[src/rtl/piso_serializer_if.sv]
// Load/serial bus of the PISO serializer: load handshake in, serial bit stream out.
// No storage; every signal is a plain wire between producer and serializer.
// Backpressure is carried by load_ready (driven by the serializer, the slave side).
//
// Signals:
//   preset      master->slave  synchronous abort, forces serializer to idle
//   load_valid  master->slave  load_data holds a word to send
//   load_data   master->slave  WIDTH-bit parallel word
//   load_ready  slave->master  serializer can take a word this cycle
//   ser_out     slave->master  serial data bit
//   ser_valid   slave->master  ser_out carries a frame bit
//   done        slave->master  last bit of a frame is on ser_out
//   busy        slave->master  serializer is shifting a frame
interface piso_serializer_if #(
    parameter int WIDTH = 4
);
    logic             preset;
    logic             load_valid;
    logic             load_ready;
    logic [WIDTH-1:0] load_data;
    logic             ser_out;
    logic             ser_valid;
    logic             done;
    logic             busy;

    modport master (
        output preset,
        output load_valid,
        output load_data,
        input  load_ready,
        input  ser_out,
        input  ser_valid,
        input  done,
        input  busy
    );

    modport slave (
        input  preset,
        input  load_valid,
        input  load_data,
        output load_ready,
        output ser_out,
        output ser_valid,
        output done,
        output busy
    );
endinterface

[src/rtl/piso_serializer.sv]
// Parallel-in serial-out shifter: takes a WIDTH-bit word, emits one bit per clock.
// Latency: first bit on ser_out one cycle after accept; frames stream back to back.
// Backpressure: load_ready only in idle or on the last frame bit; low during rst/preset.
//
// Ports: clk, rst (synchronous, active-high) as plain ports; everything else on
// bus (piso_serializer_if.slave): preset, load_valid/load_ready/load_data,
// ser_out, ser_valid, done, busy.
// MSB_FIRST selects bit order (0: bit 0 first, 1: bit WIDTH-1 first).
// Build option: define PISO_PARITY_EN to append an even-parity bit to each frame,
// making frames WIDTH+1 cycles long; the port list is the same in both builds.
module piso_serializer #(
    parameter int WIDTH     = 4,
    parameter bit MSB_FIRST = 1'b0
) (
    input  logic               clk,
    input  logic               rst,
    piso_serializer_if.slave   bus
);
    localparam int CW = $clog2(WIDTH + 1);
`ifdef PISO_PARITY_EN
    localparam int FRAME = WIDTH + 1;
`else
    localparam int FRAME = WIDTH;
`endif
    localparam logic [CW-1:0] LAST_IDX = CW'(FRAME - 1);

    localparam logic [0:0] S_IDLE  = 1'b0;
    localparam logic [0:0] S_SHIFT = 1'b1;

    logic [0:0]       state_q, state_d;
    logic [WIDTH-1:0] shreg_q, shreg_d;
    logic [CW-1:0]    cnt_q,   cnt_d;
`ifdef PISO_PARITY_EN
    logic             parity_q, parity_d;
`endif

    logic in_shift;
    logic at_last;
    logic accept;
    logic head_bit;

    assign in_shift = (state_q == S_SHIFT);
    assign at_last  = in_shift && (cnt_q == LAST_IDX);

    // Ready in idle, or on the last bit so the next word follows without a gap.
    assign bus.load_ready = !rst && !bus.preset && (!in_shift || at_last);
    assign accept         = bus.load_valid && bus.load_ready;

    // The register shifts toward its output end, so the current bit is always
    // at a fixed position.
    assign head_bit = MSB_FIRST ? shreg_q[WIDTH-1] : shreg_q[0];

`ifdef PISO_PARITY_EN
    // Once the data bits are exhausted the parity bit takes the output.
    assign bus.ser_out = in_shift &&
                         ((cnt_q == CW'(WIDTH)) ? parity_q : head_bit);
`else
    assign bus.ser_out = in_shift && head_bit;
`endif
    assign bus.ser_valid = in_shift;
    assign bus.done      = at_last;
    assign bus.busy      = in_shift;

    always_comb begin
        state_d  = state_q;
        shreg_d  = shreg_q;
        cnt_d    = cnt_q;
`ifdef PISO_PARITY_EN
        parity_d = parity_q;
`endif
        if (bus.preset) begin
            state_d  = S_IDLE;
            shreg_d  = '1;
            cnt_d    = '0;
`ifdef PISO_PARITY_EN
            parity_d = 1'b0;
`endif
        end else if (accept) begin
            state_d  = S_SHIFT;
            shreg_d  = bus.load_data;
            cnt_d    = '0;
`ifdef PISO_PARITY_EN
            parity_d = ^bus.load_data;
`endif
        end else if (in_shift) begin
            if (at_last) begin
                state_d = S_IDLE;
                cnt_d   = '0;
            end else begin
                cnt_d = cnt_q + CW'(1);
                if (MSB_FIRST) begin
                    shreg_d = {shreg_q[WIDTH-2:0], 1'b1};
                end else begin
                    shreg_d = {1'b1, shreg_q[WIDTH-1:1]};
                end
            end
        end
    end

    always_ff @(posedge clk) begin
        if (rst) begin
            state_q  <= S_IDLE;
            shreg_q  <= '0;
            cnt_q    <= '0;
`ifdef PISO_PARITY_EN
            parity_q <= 1'b0;
`endif
        end else begin
            state_q  <= state_d;
            shreg_q  <= shreg_d;
            cnt_q    <= cnt_d;
`ifdef PISO_PARITY_EN
            parity_q <= parity_d;
`endif
        end
    end
endmodule

[src/flat_wrapper.sv]
// flat-port wrapper written by rule: the top's interface ports become plain ports
module piso_serializer_flat 
#(
    parameter int WIDTH     = 4,
    parameter bit MSB_FIRST = 1'b0
)
  (clk, rst, bus_preset, bus_load_valid, bus_load_data, bus_load_ready, bus_ser_out, bus_ser_valid, bus_done, bus_busy);
  piso_serializer_if #(.WIDTH(WIDTH)) bus_i ();
  input  logic clk;
  input  logic rst;
  input wire logic [$bits(bus_i.preset)-1:0] bus_preset;
  input wire logic [$bits(bus_i.load_valid)-1:0] bus_load_valid;
  input wire logic [$bits(bus_i.load_data)-1:0] bus_load_data;
  output wire logic [$bits(bus_i.load_ready)-1:0] bus_load_ready;
  output wire logic [$bits(bus_i.ser_out)-1:0] bus_ser_out;
  output wire logic [$bits(bus_i.ser_valid)-1:0] bus_ser_valid;
  output wire logic [$bits(bus_i.done)-1:0] bus_done;
  output wire logic [$bits(bus_i.busy)-1:0] bus_busy;
  assign bus_i.preset = bus_preset;
  assign bus_i.load_valid = bus_load_valid;
  assign bus_i.load_data = bus_load_data;
  assign bus_load_ready = bus_i.load_ready;
  assign bus_ser_out = bus_i.ser_out;
  assign bus_ser_valid = bus_i.ser_valid;
  assign bus_done = bus_i.done;
  assign bus_busy = bus_i.busy;
  piso_serializer #(.WIDTH(WIDTH), .MSB_FIRST(MSB_FIRST)) u_core (.clk(clk), .rst(rst), .bus(bus_i));
endmodule
[config.mk]
export PLATFORM = ihp-sg13g2
export DESIGN_NAME = piso_serializer_flat
export DESIGN_NICKNAME = d
export VERILOG_FILES = /design/src/rtl/piso_serializer_if.sv /design/src/rtl/piso_serializer.sv /design/src/flat_wrapper.sv
export SDC_FILE = /design/constraint.sdc
export NUM_CORES = 1
export LEC_CHECK = 0
export BUFFER_PORTS_ARGS = -buffer_cell sg13g2_buf_2
export CAP_MARGIN = 10
export CORE_AREA = 17 17 80 83
export DETAILED_ROUTE_END_ITERATION = 7
export DIE_AREA = 0 0 97 100
export HOLD_SLACK_MARGIN = 0.03
export PLACE_DENSITY = 0.48
export SETUP_SLACK_MARGIN = 0.05
export SLEW_MARGIN = 10
export SYNTH_ARGS = -nofsm -noshare
export SYNTH_HDL_FRONTEND = slang
export SYNTH_SLANG_ARGS = --single-unit
[constraint.sdc]
create_clock -name clk -period 2.3 [get_ports clk]
set_input_delay 0.115 -clock clk [delete_from_list [all_inputs] [get_ports clk]]
set_output_delay 0.115 -clock clk [all_outputs]
set_load 0.02 [all_outputs]
# Word level (Yosys, flattened, before mapping)
# Index checks and enable logic that the tools add are counted.
[classes]
add_sub_neg = 1
n_reduce_logical = 13
n_eq_ne = 2
muxes = 8
[ops]
columns = ["op", "count"]
rows = [
  ["2-to-1 mux 4 bit", 4],
  ["logical AND 1 bit", 5],
  ["adder 3 x 1 -> 3 bit, second input constant", 1],
  ["== test 3 x 2 -> 1 bit, second input constant", 1],
  ["logical NOT 1 bit", 3],
  ["2-to-1 mux 1 bit", 3],
  ["2-to-1 mux 3 bit", 1],
  ["inequality test 3 bit, second input constant", 1],
  ["nonzero test 3 bit", 1],
  ["OR reduction 3 bit", 1],
  ["AND reduction 2 bit", 1],
  ["OR reduction 2 bit", 1],
  ["logical OR 1 bit", 1],
]
[word_totals]
elab_cells = 27
output_inout_bits = 5
reg_bits = 8
in_bits = 8

# Depth between registers and ports, before layout
# Gate-level depths: netlist of the first run.
[depth]
word_depth = 7
mapped_depth = 4
depth_no_buf = 3

# Worst setup path before layout of the first run
# No wires, ideal clock.
[synth_path]
path_kind = "reg-to-output"
from = "register u_core.cnt_q[0]"
to = "output bus_load_ready"
path_buffers = 1
arrival_time_ps = 711
setup_slack_ps = 1474
path_stages_with_launch = 5
t_required_ps = 2185
cell_sequence = "dfrbpq_1 nand3b_1 buf_4 and2_1 nor3_1"
[synth_between]
elab_chain_len = 4
[synth_rtl]
columns = ["element", "line_no", "rtl"]
rows = [
  ["start: declaration", "piso_serializer.sv:32", "logic [CW-1:0] cnt_q, cnt_d;"],
  ["start signal: assignment", "piso_serializer.sv:111", "cnt_q <= cnt_d;"],
  ["== test 3 x 2 -> 1 bit", "piso_serializer.sv:43", "assign at_last = in_shift && (cnt_q == LAST_IDX);"],
  ["logical AND 1 bit", "piso_serializer.sv:43", ""],
  ["logical OR 1 bit", "piso_serializer.sv:46", "assign bus.load_ready = !rst && !bus.preset && (!in_shift || at_last);"],
  ["logical AND 1 bit", "piso_serializer.sv:46", ""],
  ["end: declaration", "flat_wrapper.sv:14", "output wire logic [$bits(bus_i.load_ready)-1:0] bus_load_ready;"],
]
# No other way between the ends.

# Worst setup path in the final report of the first run
# Ends and elaborated chain as after synthesis.

==> results.txt, run 1 <==
----------------------------------------------------
[Synthesis]
  Post-Synthesis Mean Instance Area ... 15.5 sq um
  Area share of the largest cell type after synthesis ... 44.3%
  Number of synthesized register bits ... 8
  Number of unique standard cell types used by synthesis ... 21
  Total standard cell area after synthesis ... 885 sq um
  Largest cells by area after synthesis ... dfrbpq_1 (44%), a221oi_1 (9.8%), nor3_1 (5.1%)
  Main synth FF type ... dfrbpq_1
  Synthesis warning total ... 1
  Share of synthesized area occupied by flip-flops and latches ... 44.3%
  Cell type with the highest aggregate area in the netlist ... dfrbpq_1
  Most numerous cell types in the synthesized netlist ... dfrbpq_1 (8), a221oi_1 (6), nor2_1 (6), nor3_1 (5)
  Count leader, synth ... dfrbpq_1
  Syn Inst Count ... 57

[GRT]
  Number of antenna violations at the first check in global routing ... 0
  Grt total ovfl ... 0
  Combined global-route utilization of all metal layers ... 2.55%
  Number of global-route vias before repair ... 429
  Pin count of the biggest net entering global routing ... 9
  Wire length of the first global-routing pass ... 2470 microns

[Outcome]
  Outcome ... finished, final reports clean

[STA]
  Fmax ... 863 MHz
  Fin Clk Skew ... 0.00543 ns
  Worst Tran Pin Value ... 0.279 ns
  Hold WS ... 0.122 ns
  Setup repair after global routing missed its margin ... no
  Final Slew Violations ... 0
  TNS Setup ... 0 ns
  Final setup fails ... 0
  Count of final hold-check violations ... 0
  Tightest slew margin relative to the limit ... 88.9%
  Period utilisation layout ... 50.4%
  Post-route minimum period ... 1.16 ns
  Max-fanout violation count ... 0

[Clock network]
  Hold-fix buffers, CTS ... 0
  Total setup buffers inserted after CTS ... 0
  Post-CTS clock slew at the launch and capture registers of the worst setup and hold paths ... 0.05 ns
  Count of H-tree levels built during CTS ... 1
  Source-to-sink clock delay at the later pin of the worst-skew pair ... 0.16 ns
  Post-cts gate resize count ... 0
  CTS tree ... done
  CTS Buf Count ... 3
  Clk root buf ... buf_2
  Clock tree sinks ... 8
  Number of buffers on the longest clock path ... 2

[Routing]
  WL/cell ... 19.5 microns
  Detailed-routing wirelength on Metal2 ... 762 microns
  Metal4 wirelength from detailed routing ... 31 microns
  Metal3 wire length ... 729 microns
  Detailed-router iteration count before antenna repair ... 4
  Ratio of routed vias to standard cells ... 5.26
  Total via count after detailed routing ... 410
  Remaining antenna violation count after routing ... 0
  Highest routing layer actually used ... Metal4
  Number of DRC markers in iteration 0 ... 54
  DRC Markers ... 0
  Total wire length after detailed routing ... 1520 microns

[Critical path]
  Critical path start-end classification ... register to primary output
  Kind of start point of the critical path ... register
  Arr. time, crit path ... 1.04 ns
  Endpoint required time on the critical path ... 2.18 ns
  Worst setup path startpoint ... u_core.cnt_q[0]$_SDFFE_PP0P_
  CP Max Fanout ... 8
  R2r setup slk ... 1.33 ns
  Worst setup endpoint ... bus_load_ready
  Number of cell instances on the worst register-to-register path ... 3
  Stage delay of the slowest cell on the critical path ... 0.27 ns
  Kind of end point of the critical path ... primary output
  Worst r2r src ... u_core.cnt_q[0]$_SDFFE_PP0P_
  Ordered list of cells on the worst path ... nand3b_1 > and2_1 > nor3_1 > buf_2
  Reg2Reg Capture Point ... u_core.shreg_q[2]$_SDFFE_PP0P_
  Cell at the slowest stage of the critical path ... nand3b_1

[Floorplan]
  FP Rows ... 16
  Area of the core ... 3770 sq um
  Count of pins on the block boundary ... 13
  Height of the die ... 100 microns
  Starting density of the core ... 23.5%
  Tap cell instance count ... 0
  Horizontal extent of the die ... 97 microns
  Die footprint ... 9700 sq um

[Worst hold path]
  Min-Delay Path Class ... input port to register

[Finish]
  Final-stage net count ... 88
  Area of combinational cells with multiple inputs ... 381 sq um
  Ratio of cells with drive above 1 in the final layout ... 19.2%
  Area of all sequential standard cells ... 392 sq um
  Final antenna diode count ... 0
  Final core utilization ... 27.2%
  Number of fillers in the final layout ... 276
  Post-synthesis to final-layout area growth ... 15.8%
  Fin cells ... 78

[Place]
  Routability congestion estimate ... 0.495
  Placed wire-length estimate after detailed placement ... 1230 microns
  Number of cells after detailed placement ... 75
  Count of buffers from port buffering ... 12

[Power and ir drop]
  Leakage power figure ... 0.172 uW
  Peak supply drop ... 791 uV
  Power density over the cells ... 275 nW/um^2

[Job]
  Max_cap viols ... 0

----------------------------------------------------
==> power by group <==
| group | switching (uW) | total, uW | internal (uW) |
|---|---|---|---|
| Sequential | 2.52 | 196 | 194 |
| Combinational | 15.7 | 29.5 | 13.8 |
| Clock | 29.9 | 55.8 | 25.8 |
| Total | 48.1 | 282 | 234 |
==> cell type report <==
| cell class | count | area share, % |
|---|---|---|
| Tie cell | 8 | 5.66 |
| Timing Repair Buffer | 17 | 14.2 |
| Multi-Input combinational cell | 38 | 37.2 |
| Sequential cell | 8 | 38.2 |
| Clock buffer | 3 | 2.65 |
| Inverter | 4 | 2.12 |
==> registers in the layout, indices dropped and copies added, names as in the netlist <==
signal           count
u_core.bus.busy      1
u_core.shreg_q       4
u_core.cnt_q         3
==> per-layer routing <==
layer / track usage (%) / vias to the layer above
Metal5: 0 / -
Metal4: 0 / 0
Metal3: 4.22 / 11
Metal2: 6.29 / 164
Metal1: - / 235
==> per-stage QoR <==
stage | area, sq um | power (uW) | setup slack, ns
global placement | 998 | 228 | 1.32
detailed placement | 998 | 228 | 1.33
global route | 1030 | 296 | 1.01
floorplan | 936 | 221 | 1.47
finish | 1030 | 282 | 1.14
CTS | 1030 | 284 | 1.13
==> worst min-delay path by stage <==
stage	slack, ns	endpoint	cells after the start	startpoint
after floorplan	0.25	u_core.cnt_q[2]$_SDFFE_PP0P_	2	u_core.cnt_q[2]$_SDFFE_PP0P_
after global placement	0.28	u_core.cnt_q[2]$_SDFFE_PP0P_	2	u_core.cnt_q[2]$_SDFFE_PP0P_
after detailed placement	0.28	u_core.cnt_q[2]$_SDFFE_PP0P_	2	u_core.cnt_q[2]$_SDFFE_PP0P_
after CTS	0.12	u_core.shreg_q[1]$_SDFFE_PP0P_	2	rst
after global routing	0.11	u_core.cnt_q[0]$_SDFFE_PP0P_	2	bus_preset
final	0.12	u_core.shreg_q[1]$_SDFFE_PP0P_	2	rst
==> critical path, delay by kind of cell, from the launching register on <==
kind,cells,cell delay [ns]
simple gates,3,0.54
buf+inv,1,0.12
flops,1,0.23
==> cell families after synthesis <==
family	Yosys count	synth area share [%]
buffers and inverters	10	11.9
flip-flops	8	44.3
XOR/XNOR	1	1.64
AND/OR/NAND/NOR	27	27.3
AO/OA/AOI/OAI	10	14.1
other	1	0.820
==> placed cells by master (no fill, tap or decap) <==
cell	n
nand2b_1	2
and3_1	1
tiehi	8
nand3b_1	1
dfrbpq_1	8
nand2_1	1
nor2b_1	4
nor2_1	6
inv_1	4
a221oi_1	6
nor3_1	5
nor4_1	1
and2_1	2
or2_1	4
buf_2	15
xor2_1	1
a21oi_1	3
a22oi_1	1
buf_1	5
(Power assumes the default switching activity.)
==> inputs of run 2 (changes only) <==
- PLACE_DENSITY: 0.48 -> 0.49
- clock period: 2.3 -> 1.05 ns (I/O delays scaled with it)
==> run 2 against run 1 <==
Effect of this change: clock-buffer cell count is the same; global-route usage increased by 0.25 points; highest routed layer unchanged; critical endpoint unchanged; largest power group unchanged; wire length is 5.1% higher.
==> results.txt, run 2 (synthesis gave the netlist of run 1 again) <==
----------------------------------------------------
[Floorplan]
  Starting density of the core ... 23.5% (unchanged)
  Die footprint ... 9700 sq um (unchanged)
  FP Rows ... 16 (unchanged)
  Tap cell instance count ... 0 (unchanged)
  Area of the core ... 3770 sq um (unchanged)
  Horizontal extent of the die ... 97 microns (unchanged)
  Height of the die ... 100 microns (unchanged)
  Count of pins on the block boundary ... 13 (unchanged)

[Critical path]
  Number of cell instances on the worst register-to-register path ... 5 (+2)
  Kind of start point of the critical path ... register
  Kind of end point of the critical path ... primary output
  Endpoint required time on the critical path ... 1.00 ns (-1.18 ns)
  Critical path start-end classification ... register to primary output
  Arr. time, crit path ... 0.84 ns (-0.20 ns)
  CP Max Fanout ... 5 (-3)

[Clock network]
  Source-to-sink clock delay at the later pin of the worst-skew pair ... 0.15 ns (about the same)
  CTS tree ... done
  Post-CTS clock slew at the launch and capture registers of the worst setup and hold paths ... 0.04 ns (about the same)
  Clk root buf ... buf_2
  Hold-fix buffers, CTS ... 0 (unchanged)
  Clock tree sinks ... 8 (unchanged)
  Number of buffers on the longest clock path ... 2 (unchanged)
  Count of H-tree levels built during CTS ... 1 (unchanged)
  CTS Buf Count ... 3 (unchanged)

[Power and ir drop]
  Net switching power ... 101 uW (+110%)
  Gate power share ... 10.9% (+0.4 points)
  Net Sw Frac ... 16.4% (-0.64 points)
  Leakage power figure ... 0.169 uW (-1.5%)
  Peak supply drop ... 3810 uV (+380%)
  Portion of total power attributed to the clock network ... 19.0% (-0.8 points)
  Share of power burned in registers ... 70.2% (+0.5 points)
  Power density over the cells ... 567 nW/um^2 (+110%)
  Internal Dissipation ... 513 uW (+120%)

[Finish]
  Final-stage net count ... 94 (+6.8%)
  Ratio of cells with drive above 1 in the final layout ... 23.8% (+4.6 points)
  Area of all sequential standard cells ... 396 sq um (+0.93%)
  Leading cell type in the layout, fill and taps excluded ... buf_2
  Post-synthesis to final-layout area growth ... 22.3%
  Final antenna diode count ... 0 (unchanged)
  Flip-flop count of the largest register after layout ... 4 (unchanged)
  Fin cells ... 84 (+7.7%)
  Final core utilization ... 28.7% (+1.5 points)
  Most flop-heavy register ... u_core.shreg_q
  Number of fillers in the final layout ... 274 (-0.72%)
  Most used cells in the layout excluding fill and tap cells ... buf_2 (16), buf_1 (10), tiehi (8)
  Area of combinational cells with multiple inputs ... 390 sq um (+2.4%)

[GRT]
  Pin count of the biggest net entering global routing ... 9 (unchanged)
  Wire length of the first global-routing pass ... 2820 microns (+14%)
  Grt total ovfl ... 0 (unchanged)
  Number of global-route vias before repair ... 474 (+10%)
  Number of antenna violations at the first check in global routing ... 0 (unchanged)
  Combined global-route utilization of all metal layers ... 2.80% (+0.25 points)

[STA]
  Tightest slew margin relative to the limit ... 95.1% (+6.2 points)
  Worst Tran Pin Value ... 0.124 ns (-0.155 ns)
  Fin Clk Skew ... 0.000120 ns (-0.00531 ns)
  Final setup fails ... 0 (unchanged)
  Max-fanout violation count ... 0 (unchanged)
  Setup repair after global routing missed its margin ... yes
  Post-route minimum period ... 0.896 ns
  Count of final hold-check violations ... 0 (unchanged)
  Fmax ... 1120 MHz
  Period utilisation layout ... 85.3%
  Final Slew Violations ... 0 (unchanged)
  TNS Setup ... 0 ns (unchanged)

[Routing]
  Remaining antenna violation count after routing ... 0 (unchanged)
  Detailed-router iteration count before antenna repair ... 2 (-2)
  Metal3 wire length ... 789 microns (+8.2%)
  Highest routing layer actually used ... Metal4
  Total via count after detailed routing ... 440 (+7.3%)
  Total wire length after detailed routing ... 1600 microns (+5.1%)
  Metal4 wirelength from detailed routing ... 21 microns (-32%)
  Detailed-routing wirelength on Metal2 ... 790 microns (+3.7%)
  Ratio of routed vias to standard cells ... 5.24 (-0.35%)
  Number of DRC markers in iteration 0 ... 45 (-17%)
  DRC Markers ... 0 (unchanged)
  WL/cell ... 19.1 microns (-2.4%)

[Outcome]
  Outcome ... finished, final reports clean

[Job]
  Max_cap viols ... 0 (unchanged)

[Worst hold path]
  Depth of the worst hold-timing path ... 2 (unchanged)
  Min-Delay Path Class ... input port to register

[Place]
  Routability congestion estimate ... 0.503 (+1.5%)
  Number of cells after detailed placement ... 77 (+2.7%)
  Count of buffers from port buffering ... 12 (unchanged)
  Placed wire-length estimate after detailed placement ... 1270 microns (+3.6%)

----------------------------------------------------
[run 2: cell types whose count changed in the layout (fill, tap and decap cells not counted), sizes merged]
| cell | previous run | this run |
|---|---|---|
| buf | 20 | 26 |
[run 2: cell type report]
type	instances	area share (%)
clock buffer	3	2.51
inverter	4	2.01
multi-input combinational	38	36.0
sequential	8	36.5
tie	8	5.36
timing repair buffer	23	17.6
[run 2: worst paths after layout]
path	startpoint	to	slack (ns)
setup / recovery	u_core.cnt_q[0]$_SDFFE_PP0P_	bus_load_ready	0.15
hold / removal	bus_preset	u_core.bus.busy$_SDFF_PP0_	0.07
setup reg to reg	u_core.cnt_q[0]$_SDFFE_PP0P_	u_core.shreg_q[1]$_SDFFE_PP0P_	0.20
hold reg to reg	u_core.cnt_q[2]$_SDFFE_PP0P_	u_core.cnt_q[2]$_SDFFE_PP0P_	0.29
[run 2: timing repair]
action / CTS / global route
cloned: 0 / 0
hold endpoints to repair: 0 / 0
gates resized for setup: 2 / 3
setup buffers: 0 / 4
setup endpoints to repair: 1 / 1
pin swaps: 0 / 1
[run 2: routing by layer]
| metal | vias up | GRT usage (%) |
|---|---|---|
| Metal5 | - | 0 |
| Metal4 | 0 | 0 |
| Metal3 | 2 | 4.56 |
| Metal2 | 190 | 6.98 |
| Metal1 | 248 | - |
[run 2: metrics by stage]
stage / hold slack, ns / area [sq um] / setup WS [ns] / power (uW)
after global routing: 0.0610 / 1080 / 0.0318 / 648
after floorplan: 0.210 / 936 / 0.286 / 484
final: 0.0712 / 1080 / 0.154 / 614
after detailed placement: 0.226 / 1010 / 0.206 / 501
after CTS: 0.0587 / 1040 / 0.0647 / 621
after global placement: 0.223 / 1010 / 0.211 / 501
[run 2: power by group through the flow]
stage | registers, uW | logic (uW) | clock network [uW]
CTS | 431 | 65.0 | 125
finish | 431 | 66.7 | 117
global route | 431 | 75.5 | 141
floorplan | 435 | 48.4 | 0
detailed placement | 436 | 64.7 | 0
global placement | 435 | 66.0 | 0
[run 2: worst max-delay path, cell delays in order (launching register included)]
cell      delay (ns)
dfrbpq_2        0.20
nand3b_1        0.10
buf_2           0.11
and2_2          0.11
nor3_2          0.07
buf_2           0.11
==> inputs of run 3 (changes only) <==
==> constraint.sdc (replaced) <==
create_clock -name clk -period 1.05 [get_ports clk]
set_input_delay 0.21 -clock clk [delete_from_list [all_inputs] [get_ports clk]]
set_output_delay 0.21 -clock clk [all_outputs]
set_load 0.02 [all_outputs]
==> run 3 against run 2 <==
Effect of this change: first-iteration DRC count down 49%; die area unchanged; sequential share of layout area down 0.85 points; clock skew up 0.0038 ns; hold slack better by 0.15 ns; non-clock buffer count up 1; register-to-register slack worse by 0.03 ns; sequential power about the same; power up 1.6%; clock power up 3%; combinational power up 6.4%; via count up 5.0%; critical endpoint unchanged; highest routed layer unchanged.
==> results.txt, run 3 (synthesis gave the netlist of run 1 again) <==
----------------------------------------------------
[STA]
  TNS Setup ... 0 ns (unchanged)
  Count of final hold-check violations ... 0 (unchanged)
  Tightest slew margin relative to the limit ... 94.8% (-0.28 points)
  Post-route minimum period ... 0.963 ns (+0.0671 ns)
  Fin Clk Skew ... 0.00394 ns (+0.00382 ns)
  Final Slew Violations ... 0 (unchanged)
  Fmax ... 1040 MHz (-7.0%)
  Hold WS ... 0.222 ns (+0.151 ns)
  Max-fanout violation count ... 0 (unchanged)
  Final setup fails ... 0 (unchanged)
  Setup repair after global routing missed its margin ... yes
  Worst Tran Pin Value ... 0.131 ns (+0.00701 ns)
  Period utilisation layout ... 91.7% (+6.4 points)

[Routing]
  Total via count after detailed routing ... 462 (+5.0%)
  WL/cell ... 19.8 microns (+3.9%)
  Detailed-router iteration count before antenna repair ... 2 (unchanged)
  Ratio of routed vias to standard cells ... 5.44 (+3.8%)
  Remaining antenna violation count after routing ... 0 (unchanged)
  Total wire length after detailed routing ... 1680 microns (+5.2%)
  Metal4 wirelength from detailed routing ... 15 microns (-29%)
  Detailed-routing wirelength on Metal2 ... 788 microns (-0.25%)
  Metal3 wire length ... 881 microns (+12%)
  Number of DRC markers in iteration 0 ... 23 (-49%)
  DRC Markers ... 0 (unchanged)

[Clock network]
  CTS tree ... done
  Count of H-tree levels built during CTS ... 1 (unchanged)
  Source-to-sink clock delay at the later pin of the worst-skew pair ... 0.15 ns (about the same)
  Number of buffers on the longest clock path ... 2 (unchanged)
  Clk root buf ... buf_2
  CTS Buf Count ... 3 (unchanged)
  Clock tree sinks ... 8 (unchanged)
  Post-CTS clock slew at the launch and capture registers of the worst setup and hold paths ... 0.05 ns (about the same)

[Critical path]
  Endpoint required time on the critical path ... 0.84 ns (-0.16 ns)
  Arr. time, crit path ... 0.75 ns (-0.09 ns)
  Critical path start-end classification ... register to primary output
  Kind of end point of the critical path ... primary output
  CP Max Fanout ... 2 (-3)
  Kind of start point of the critical path ... register

[GRT]
  Pin count of the biggest net entering global routing ... 9 (unchanged)
  Number of antenna violations at the first check in global routing ... 0 (unchanged)
  Wire length of the first global-routing pass ... 2790 microns (-1.3%)
  Grt total ovfl ... 0 (unchanged)
  Number of global-route vias before repair ... 494 (+4.2%)
  Combined global-route utilization of all metal layers ... 2.84% (+0.045 points)

[Finish]
  Post-synthesis to final-layout area growth ... 25.8%
  Flip-flop count of the largest register after layout ... 4 (unchanged)
  Ratio of cells with drive above 1 in the final layout ... 28.2% (+4.4 points)
  Number of fillers in the final layout ... 269 (-1.8%)
  Final antenna diode count ... 0 (unchanged)
  Final core utilization ... 29.5% (+0.82 points)
  Final-stage net count ... 95 (+1.1%)
  Most flop-heavy register ... u_core.shreg_q
  Most used cells in the layout excluding fill and tap cells ... buf_2 (17), buf_1 (9), tiehi (8)
  Leading cell type in the layout, fill and taps excluded ... buf_2

[Place]
  Placed wire-length estimate after detailed placement ... 1300 microns (+2.6%)
  Routability congestion estimate ... 0.485 (-3.5%)
  Count of buffers from port buffering ... 12 (unchanged)

[Outcome]
  Outcome ... finished, final reports clean

[Power and ir drop]
  Total power consumption of the routed design ... 624 uW (+1.6%)
  Power density over the cells ... 560 nW/um^2 (-1.2%)
  Peak supply drop ... 2270 uV (-40%)
  Leakage power figure ... 0.169 uW (-0.36%)

[Floorplan]
  Count of pins on the block boundary ... 13 (unchanged)
  Die footprint ... 9700 sq um (unchanged)
  FP Rows ... 16 (unchanged)
  Height of the die ... 100 microns (unchanged)
  Area of the core ... 3770 sq um (unchanged)
  Starting density of the core ... 23.5% (unchanged)
  Horizontal extent of the die ... 97 microns (unchanged)
  Tap cell instance count ... 0 (unchanged)

[Job]
  Max_cap viols ... 0 (unchanged)

[Worst hold path]
  Min-Delay Path Class ... input port to register

----------------------------------------------------
==> run 3: changes by cell type in the layout (fill, tap and decap cells not counted), sizes merged <==
cell,previous run,this run
buf,26,27
==> run 3: layout make-up <==
type / count / area [sq um] / share of cell area (%)
multi-input cells: 38 / 394 / 35.3
tie cells: 8 / 58.1 / 5.21
flip-flops and latches: 8 / 397 / 35.7
inverters: 4 / 21.8 / 1.95
repair buffers: 24 / 216 / 19.4
clock buffers: 3 / 27.2 / 2.44
==> run 3: what timing repair did <==
action | CTS | global route
endpoints found under the setup margin | 2 | 5
setup buffers | 3 | 3
cloned | 0 | 0
gates resized for setup | 5 | 2
pin swaps | 1 | 0
hold buffers | 0 | 0
==> run 3: worst paths after layout <==
check        slack (ns)                              to  cells after the start                         start
max                0.09                  bus_load_ready                      4  u_core.cnt_q[2]$_SDFFE_PP0P_
min                0.22  u_core.shreg_q[1]$_SDFFE_PP0P_                      2                           rst
max reg2reg        0.17  u_core.shreg_q[1]$_SDFFE_PP0P_                      5  u_core.cnt_q[2]$_SDFFE_PP0P_
min reg2reg        0.28    u_core.cnt_q[2]$_SDFFE_PP0P_                      2  u_core.cnt_q[2]$_SDFFE_PP0P_
==> run 3: metal layers <==
layer   vias to the layer above  track usage [%]  share of wire (%)
Metal2                      209             6.71                 47
Metal3                        4             4.90                 52
Metal4                        0                0               0.89
Metal5                        -                0                  0
Metal1                      249                -                  -
==> run 3: power breakdown <==
part,switching [uW],internal (uW),total (uW)
Clock,64.5,56.5,121
Sequential,5.81,426,432
Combinational,36.1,34.9,71.0
Total,106,517,624
==> run 3: critical path, stage by stage (launching register included) <==
cell	delay, ns
dfrbpq_1	0.18
nand3b_1	0.13
and2_2	0.12
nor3_2	0.06
buf_2	0.11
==> run 3: per-stage QoR <==
step / cells / instance area (sq um) / setup WS [ns]
2_1_floorplan: 64 / 936 / 0.129
3_3_place_gp: 76 / 1020 / 0.159
3_5_place_dp: 76 / 1020 / 0.130
4_1_cts: 82 / 1090 / 0.0503
5_1_grt: 85 / 1110 / 0.0299
6_report: 85 / 1110 / 0.0870
